$ cat src/rtl/memory_access_stage.sv
// rtl/memory_access_stage.sv - RISC-V MEM stage with req/gnt/rvalid data port; MEM_MISALIGN_TRAP_EN adds a misalignment trap
module memory_access_stage #(
  parameter int TIMEOUT_CYCLES = 255
) (
  input  logic        clk_i,
  input  logic        rst_i,
  input  logic        reg_wb_en_ex_mem_i,
  input  logic [4:0]  rd_ex_mem_i,
  input  logic [31:0] pc_ex_mem_i,
  input  logic [1:0]  wb_sel_ex_mem_i,
  input  logic [31:0] alu_out_ex_mem_i,
  input  logic [31:0] rs2_ex_mem_i,
  input  logic [2:0]  funct3_ex_mem_i,
  input  logic        is_load_instr_ex_mem_i,
  input  logic        is_store_instr_ex_mem_i,
  output logic        dmem_req_o,
  input  logic        dmem_gnt_i,
  output logic        dmem_we_o,
  output logic [31:0] dmem_addr_o,
  output logic [31:0] dmem_wdata_o,
  output logic [3:0]  dmem_wstrb_o,
  input  logic        dmem_rvalid_i,
  input  logic [31:0] dmem_rdata_i,
  output logic        busywait_o,
  output logic        bus_err_o,
  output logic        reg_wb_en_mem_wb_o,
  output logic [4:0]  rd_mem_wb_o,
  output logic [31:0] pc_mem_wb_o,
  output logic [1:0]  wb_sel_mem_wb_o,
  output logic [31:0] alu_out_mem_wb_o,
  output logic [31:0] rd_data_mem_wb_o,
  output logic        is_memory_instruction_mem_wb_o
`ifdef MEM_MISALIGN_TRAP_EN
  , output logic      misalign_o
`endif
);

  typedef enum logic [1:0] {S_IDLE, S_REQ, S_WAIT} state_t;

  localparam logic [7:0] TO_LAST = 8'(TIMEOUT_CYCLES - 1);

  state_t      state;
  logic [7:0]  cnt;
  logic        mem_op;
  logic        misaligned;
  logic        issue_op;
  logic        timeout;
  logic        done;
  logic [1:0]  off;
  logic [7:0]  ld_byte;
  logic [15:0] ld_half;
  logic [31:0] ld_data;

  assign off    = alu_out_ex_mem_i[1:0];
  assign mem_op = is_load_instr_ex_mem_i | is_store_instr_ex_mem_i;

`ifdef MEM_MISALIGN_TRAP_EN
  // funct3[1:0] encodes size: 01 halfword, 10 word
  assign misaligned = mem_op &
                      (((funct3_ex_mem_i[1:0] == 2'b01) & off[0]) |
                       ((funct3_ex_mem_i[1:0] == 2'b10) & (off != 2'b00)));
`else
  assign misaligned = 1'b0;
`endif

  assign issue_op   = mem_op & ~misaligned;
  assign timeout    = (state == S_WAIT) && (cnt == TO_LAST);
  assign done       = (state == S_WAIT) && (dmem_rvalid_i || timeout);
  assign busywait_o = issue_op & ~done;
  assign bus_err_o  = timeout & ~dmem_rvalid_i;

  assign dmem_req_o  = ((state == S_IDLE) & issue_op) | (state == S_REQ);
  assign dmem_we_o   = is_store_instr_ex_mem_i;
  assign dmem_addr_o = {alu_out_ex_mem_i[31:2], 2'b00};

  always_comb begin
    dmem_wdata_o = rs2_ex_mem_i;
    dmem_wstrb_o = 4'b0000;
    case (funct3_ex_mem_i)
      3'b000: begin
        dmem_wdata_o = {4{rs2_ex_mem_i[7:0]}};
        dmem_wstrb_o = 4'b0001 << off;
      end
      3'b001: begin
        dmem_wdata_o = {2{rs2_ex_mem_i[15:0]}};
        dmem_wstrb_o = 4'b0011 << {off[1], 1'b0};
      end
      3'b010:  dmem_wstrb_o = 4'b1111;
      default: dmem_wstrb_o = 4'b0000;
    endcase
    if (!is_store_instr_ex_mem_i) dmem_wstrb_o = 4'b0000;
  end

  always_comb begin
    case (off)
      2'd0:    ld_byte = dmem_rdata_i[7:0];
      2'd1:    ld_byte = dmem_rdata_i[15:8];
      2'd2:    ld_byte = dmem_rdata_i[23:16];
      default: ld_byte = dmem_rdata_i[31:24];
    endcase
    ld_half = off[1] ? dmem_rdata_i[31:16] : dmem_rdata_i[15:0];
    case (funct3_ex_mem_i)
      3'b000:  ld_data = {{24{ld_byte[7]}}, ld_byte};
      3'b001:  ld_data = {{16{ld_half[15]}}, ld_half};
      3'b010:  ld_data = dmem_rdata_i;
      3'b100:  ld_data = {24'd0, ld_byte};
      3'b101:  ld_data = {16'd0, ld_half};
      default: ld_data = 32'd0;
    endcase
  end

  always_ff @(posedge clk_i) begin
    if (rst_i) begin
      state <= S_IDLE;
      cnt   <= 8'd0;
    end else begin
      case (state)
        S_IDLE: begin
          cnt <= 8'd0;
          if (issue_op) state <= dmem_gnt_i ? S_WAIT : S_REQ;
        end
        S_REQ: begin
          cnt <= 8'd0;
          if (dmem_gnt_i) state <= S_WAIT;
        end
        S_WAIT: begin
          if (dmem_rvalid_i || timeout) state <= S_IDLE;
          else cnt <= cnt + 8'd1;
        end
        default: state <= S_IDLE;
      endcase
    end
  end

  always_ff @(posedge clk_i) begin
    if (rst_i) begin
      reg_wb_en_mem_wb_o             <= 1'b0;
      rd_mem_wb_o                    <= 5'd0;
      pc_mem_wb_o                    <= 32'd0;
      wb_sel_mem_wb_o                <= 2'd0;
      alu_out_mem_wb_o               <= 32'd0;
      rd_data_mem_wb_o               <= 32'd0;
      is_memory_instruction_mem_wb_o <= 1'b0;
`ifdef MEM_MISALIGN_TRAP_EN
      misalign_o                     <= 1'b0;
`endif
    end else if (done && dmem_rvalid_i) begin
      reg_wb_en_mem_wb_o             <= reg_wb_en_ex_mem_i;
      rd_mem_wb_o                    <= rd_ex_mem_i;
      pc_mem_wb_o                    <= pc_ex_mem_i;
      wb_sel_mem_wb_o                <= wb_sel_ex_mem_i;
      alu_out_mem_wb_o               <= alu_out_ex_mem_i;
      rd_data_mem_wb_o               <= is_load_instr_ex_mem_i ? ld_data : 32'd0;
      is_memory_instruction_mem_wb_o <= is_load_instr_ex_mem_i;
`ifdef MEM_MISALIGN_TRAP_EN
      misalign_o                     <= 1'b0;
`endif
    end else if (done || busywait_o) begin
      // Bubble: timeout or access still outstanding
      reg_wb_en_mem_wb_o             <= 1'b0;
      is_memory_instruction_mem_wb_o <= 1'b0;
`ifdef MEM_MISALIGN_TRAP_EN
      misalign_o                     <= 1'b0;
`endif
    end else begin
      reg_wb_en_mem_wb_o             <= reg_wb_en_ex_mem_i & ~misaligned;
      rd_mem_wb_o                    <= rd_ex_mem_i;
      pc_mem_wb_o                    <= pc_ex_mem_i;
      wb_sel_mem_wb_o                <= wb_sel_ex_mem_i;
      alu_out_mem_wb_o               <= alu_out_ex_mem_i;
      rd_data_mem_wb_o               <= 32'd0;
      is_memory_instruction_mem_wb_o <= 1'b0;
`ifdef MEM_MISALIGN_TRAP_EN
      misalign_o                     <= misaligned;
`endif
    end
  end

endmodule

$ cat config.mk
export PLATFORM = ihp-sg13g2
export DESIGN_NAME = memory_access_stage
export DESIGN_NICKNAME = d
export VERILOG_FILES = /design/src/rtl/memory_access_stage.sv
export SDC_FILE = /design/constraint.sdc
export NUM_CORES = 1
export LEC_CHECK = 0
export ABC_AREA = 1
export CORE_MARGIN = 22
export CORE_UTILIZATION = 30
export CTS_BUF_LIST = sg13g2_buf_4
export CTS_CLUSTER_DIAMETER = 60
export DETAILED_ROUTE_END_ITERATION = 6
export DONT_BUFFER_PORTS = 1
export PLACE_DENSITY = 0.44
export SYNTH_ARGS = -nofsm -noshare
export SYNTH_HDL_FRONTEND = slang
export SYNTH_SLANG_ARGS = --single-unit
$ cat constraint.sdc
create_clock -name clk_i -period 1.4 [get_ports clk_i]
set_input_delay 0.42 -clock clk_i [delete_from_list [all_inputs] [get_ports clk_i]]
set_output_delay 0.42 -clock clk_i [all_outputs]
set_load 0.03 [all_outputs]
=== After elaboration in Yosys (flattened, before gate mapping) ===
Cells that the tools add are included.
Widths: inputs -> output; s select.

* Bits of input ports: 145
* Output and inout port bits: 177
* Logic and storage cells: 73
* Bits in registers: 115

* Shifts and indexed selects: 2
* Equal/unequal tests: 14
* Bitwise logic cells: 8
* Reduce and logical (&&, ||, !) cells: 13
* Add/sub/neg operators: 1
* Multiplexer cells: 26

{| class="wikitable"
|+ Operators with widths
! kind !! count
|-
| $mux 32 || 7
|-
| $pmux 32 s5 || 1
|-
| $pmux 32 s2 || 1
|-
| $pmux 8 s3 || 1
|-
| $mux 16 || 1
|-
| $pmux 8 s2 || 1
|-
| $mux 2 || 6
|-
| $pmux 4 s3 || 1
|-
| $mux 5 || 2
|-
| $add 8x1->8 const B || 1
|-
| $eq 8x8->1 const B || 1
|-
| $mux 8 || 1
|-
| $ne 2x2->1 const B || 4
|-
| $eq 3x3->1 const B || 2
|-
| $pmux 2 s3 || 1
|-
| $eq 2x1->1 const B || 2
|-
| $eq 2x2->1 const B || 2
|-
| $logic_not 2->1 || 2
|-
| $mux 4 || 1
|-
| $reduce_or 2->1 || 2
|-
| $shl 1x2->4 const A || 1
|-
| $shl 2x2->4 const A || 1
|-
| $and 1x1->1 || 3
|-
| $eq 3x1->1 const B || 1
|-
| 11 further kinds || 18
|}

=== Longest topological paths before layout ===
* Depth in word-level cells: 9
* Gate-level depth with buffers: 10

=== Least setup slack after synthesis ===
Ideal clock, no wire load.

* Kind: input -> output
* Start: input port funct3_ex_mem_i[2]
* End: output port dmem_wstrb_o[0]
* Data required time: 0.980 ns
* Stages on the path: 6
* Arrival: 1.123 ns
* Slack: -0.143 ns
* Buffers on the path: 1
* Cells stage by stage: inv_1 > nand3_1 > o21ai_1 > buf_4 > nand2_1 > a21oi_1

* Cells in the longest elaborated chain, start to end: 3
* Elaborated cells on any way between the ends: 5
* Classes of those cells: eq/ne (2); mux (2); reduce/logical (1)

{| class="wikitable"
|+ RTL lines
! item !! RTL line !! text
|-
| start: declaration || 13 || <nowiki>input logic [2:0] funct3_ex_mem_i,</nowiki>
|-
| $eq 3x2->1, or another cell as far along || 79 || <nowiki>case (funct3_ex_mem_i)</nowiki>
|-
| $pmux 4 s3 (*) || 79 ||
|-
| $mux 4 (*) || 91 || <nowiki>if (!is_store_instr_ex_mem_i) dmem_wstrb_o = 4'b0000;</nowiki>
|-
| end: declaration || 21 || <nowiki>output logic [3:0] dmem_wstrb_o,</nowiki>
|}

Every way passes the cells marked *; elsewhere a longest branch is shown, timed or not.

=== Worst setup path in the final report ===
* Start: input port funct3_ex_mem_i[0]
* End: output port dmem_wdata_o[10]

* Cells in the longest elaborated chain, start to end: 2
* Elaborated cells on any way between the ends: 3
* Classes of those cells: eq/ne (1); mux (1); reduce/logical (1)

{| class="wikitable"
|+ RTL lines
! item !! RTL line !! text
|-
| $eq 3x1->1 or $logic_not 3->1 (tied branches) || 79 ||
|-
| $pmux 32 s2 (*) || 79 ||
|-
| end: declaration || 20 || <nowiki>output logic [31:0] dmem_wdata_o,</nowiki>
|}

Marks and branches as above.

==> summary.md <==
- height of the chip: 243.4 um
- via count of the first global-routing pass: 5583
- library cells used by synthesis: 28
- final core occ: 0.3573
- Final Wtd Congestion: 0.6549
- largest fanout of any net on the critical path: 8
- Post-Place Worst Slack: -0.07003 ns
- floorplan row count: 52
- DRC violation count after routing: 0
- layout overhead on the synthesized area: 17.32%
- area of the die: 59230 um2
- overall via count from detail_route: 5284
- overall die width: 243.4 um
- final setup violation count: 15
- starting DRC count in detailed routing: 223
- P_sw: 0.001735 W
- antenna violations before repair: 0
- placed cell areas: 12920 um2
- Metal3 wire length: 16070 um
- clock root buffer: buf_4
- cell count after placement: 913
- WS Path Type: input pin to primary output
- Detail Placement HPWL: 25730 um
- total standard cell area after synthesis: 11920 um2
- Post-synth top flop: dfrbpq_1
- shortest period the worst path allows: 1.461 ns
- pins over their fanout limit: 1
- TritonCTS Buffers: 49
- Worst Clk Skew: 0.01175 ns
- Tcrit/Tclk final: 1.043
- power density normalized to cell area: 577.1 nW/um2
- Design Area, Final: 13990 um2
- aggregate global routing overflow: 0
- CTS H-tree depth: 5
- Yosys warning count: 1
- post-synthesis average cell area: 15.19 um2
- number of well taps: 0
- Pre-antenna DRT Iters: 4
- number of diodes added for antenna fixing: 0
- setup repair after global routing missed its margin: true
- maximum buffer depth of the clock tree: 3
- switching share of total power: 0.2150
- #FFs+latches synth: 115
- global-route usage over all layers: 0.07025
- type of the most critical hold path: input pin to flip-flop
- post-DR vias/cell: 5.305
- final worst slack: -0.06072 ns
- routed wire length on Metal4: 265 um
- failing checks: max-fanout violations, negative setup slack
- final count of pins violating max slew: 0
- sequential element share of the synthesized area: 0.4725
- Lkg Pwr: 1625 nW
- routed length on Metal2: 15310 um
- nature of the critical path endpoint: primary output
- first-pass GRT wire length: 44780 um
- max-slew headroom at the worst pin: 0.9075
- floorplan core area: 39150 um2
- CP Launch Type: input pin
- maximum clock frequency: 684.6 MHz
- cell internal pwr: 0.006336 W
- gate count of the mapped netlist: 785
- Non-Filler Instances: 996
- fraction of power consumed by sequential logic: 0.614
- slew at the pin closest to its max-slew limit: 0.2318 ns
- data arrival time at the worst-slack endpoint: 1.04 ns
- clock network latency to the later pin of the worst-skew pair: 0.39 ns
- post-cts hold buffer count: 0
- total of buffers placed on input and output ports: 0
- number of clock sinks seen by CTS: 115
- maxcap violations: 0
- number of nets in the layout: 1130
- status: complete, but fails checks
- post-route antenna net violation count: 0
- post-DR wirelength/cell: 31.77 um
- initial core utilization: 0.3045
- number of top-level pins: 322
- clock slew seen by the registers of the worst setup and hold paths: 0.04 ns
- combinational share of power: 0.102
- final hold violation count: 0
- proportion of layout cells with a drive suffix above 1: 0.2269
- total wirelength of the detailed-routed design: 31650 um
- portion of total power attributed to the clock network: 0.284
- clock tree from TritonCTS: built
- Worst EP required: 0.98 ns
- largest voltage drop on the vdd net: 4.534 mV
- pin count of the biggest net entering global routing: 76
## critical path: stages
cell	delay, ns
nor2_2	0.06
inv_2	0.04
nor2_2	0.09
buf_4	0.14
nand2_1	0.08
o21ai_1	0.09
buf_8	0.12
## what timing repair did
item / in CTS / in global routing
endpoints found under the setup margin: 23 / 39
gates resized for setup: 22 / 15
setup buffers: 15 / 8
gates cloned: 0 / 0
pin swaps: 10 / 8
## flip-flops by register name, indices dropped and copies added, names as in the netlist
signal and cells:
rd_mem_wb_o 5, pc_mem_wb_o 32, state 2, is_memory_instruction_mem_wb_o 1
wb_sel_mem_wb_o 2, cnt 8, rd_data_mem_wb_o 32, alu_out_mem_wb_o 32
reg_wb_en_mem_wb_o 1
## area by class of cell
type | count | area, um2
fill | 2621 | 25170
sequential | 115 | 5650
multi-input combinational | 546 | 4982
timing repair buffer | 117 | 1453
tie | 117 | 849.1
clock buffer | 49 | 711.2
inverter | 39 | 272.2
clock inverter | 13 | 70.76
## routing by layer
metal	vias up	GRT usage	share of wire
Metal5	-	0	0
Metal4	0	0.0004476	0.0084
Metal3	55	0.1264	0.51
Metal2	2368	0.1571	0.48
Metal1	2861	-	-
## placed cells by master, fill, tap and decap left out
cell type,n
a22oi_1,6
a21oi_1,14
nor3_2,40
nand2_1,137
buf_4,58
nor2b_1,15
a21oi_2,4
buf_1,63
nor2_2,42
nand2_2,18
xor2_1,1
inv_2,3
nand3_1,64
buf_8,29
tiehi,115
nand2b_1,2
tielo,2
o21ai_1,22
mux2_1,8
inv_4,3
and3_1,1
inv_1,43
dfrbpq_2,9
nor3_1,39
dfrbpq_1,106
buf_2,15
nor2b_2,1
buf_16,1
nor2_1,132
inv_8,3
## synthesized netlist by cell type (11+ instances only)
cell	n	area [um2]
nand2_1	149	1081
nor2_1	137	994.3
dfrbpq_1	115	5634
nand3_1	64	580.6
buf_1	54	391.9
nor3_2	40	653.2
nor3_1	39	353.8
nor2_2	37	402.8
inv_1	35	190.5
o21ai_1	22	199.6
a21oi_1	17	154.2
nor2b_1	16	145.2
buf_8	11	259.5
## cell families (layout without fill, tap and decap cells)
kind of cell    count (synthesis)  count (layout)  synth area share
xor+xnor                        1               1          0.001217
buf+inv                       122             218            0.1153
mux                             8               8           0.01217
simple gates                  491             491            0.3612
flops                         115             115            0.4725
other cells                     2             117          0.001217
compound gates                 46              46           0.03635
## per-stage QoR
| step | power [W] | TNS, ns | hold WS, ns |
|---|---|---|---|
| 2_1_floorplan | 0.005691 | -0.07954 | 0.2618 |
| 3_3_place_gp | 0.005810 | -0.2949 | 0.2810 |
| 3_5_place_dp | 0.005811 | -0.6636 | 0.2810 |
| 4_1_cts | 0.008141 | -0.5904 | 0.1106 |
| 5_1_grt | 0.008426 | -1.905 | 0.08715 |
| 6_report | 0.008074 | -0.5114 | 0.09583 |
## power by group through the flow
stage / Sequential [W] / Combinational [W] / Clock (W)
6_report: 0.00496 / 0.000822 / 0.00229
5_1_grt: 0.00498 / 0.000917 / 0.00253
4_1_cts: 0.00497 / 0.000813 / 0.00236
3_5_place_dp: 0.00501 / 0.000798 / 0
3_3_place_gp: 0.00501 / 0.000798 / 0
2_1_floorplan: 0.00495 / 0.000737 / 0
## path summary, 6_finish.rpt
path | from | end | slack [ns] | depth (start not counted)
max reg2reg | state[1] | pc_mem_wb_o[3] | 0.16 | 12
min reg2reg | cnt[3] | cnt[3] | 0.30 | 2
max | funct3_ex_mem_i[0] | dmem_wdata_o[10] | -0.06 | 7
min | rst_i | state[1] | 0.1 | 1
(Power assumes the default switching activity.)
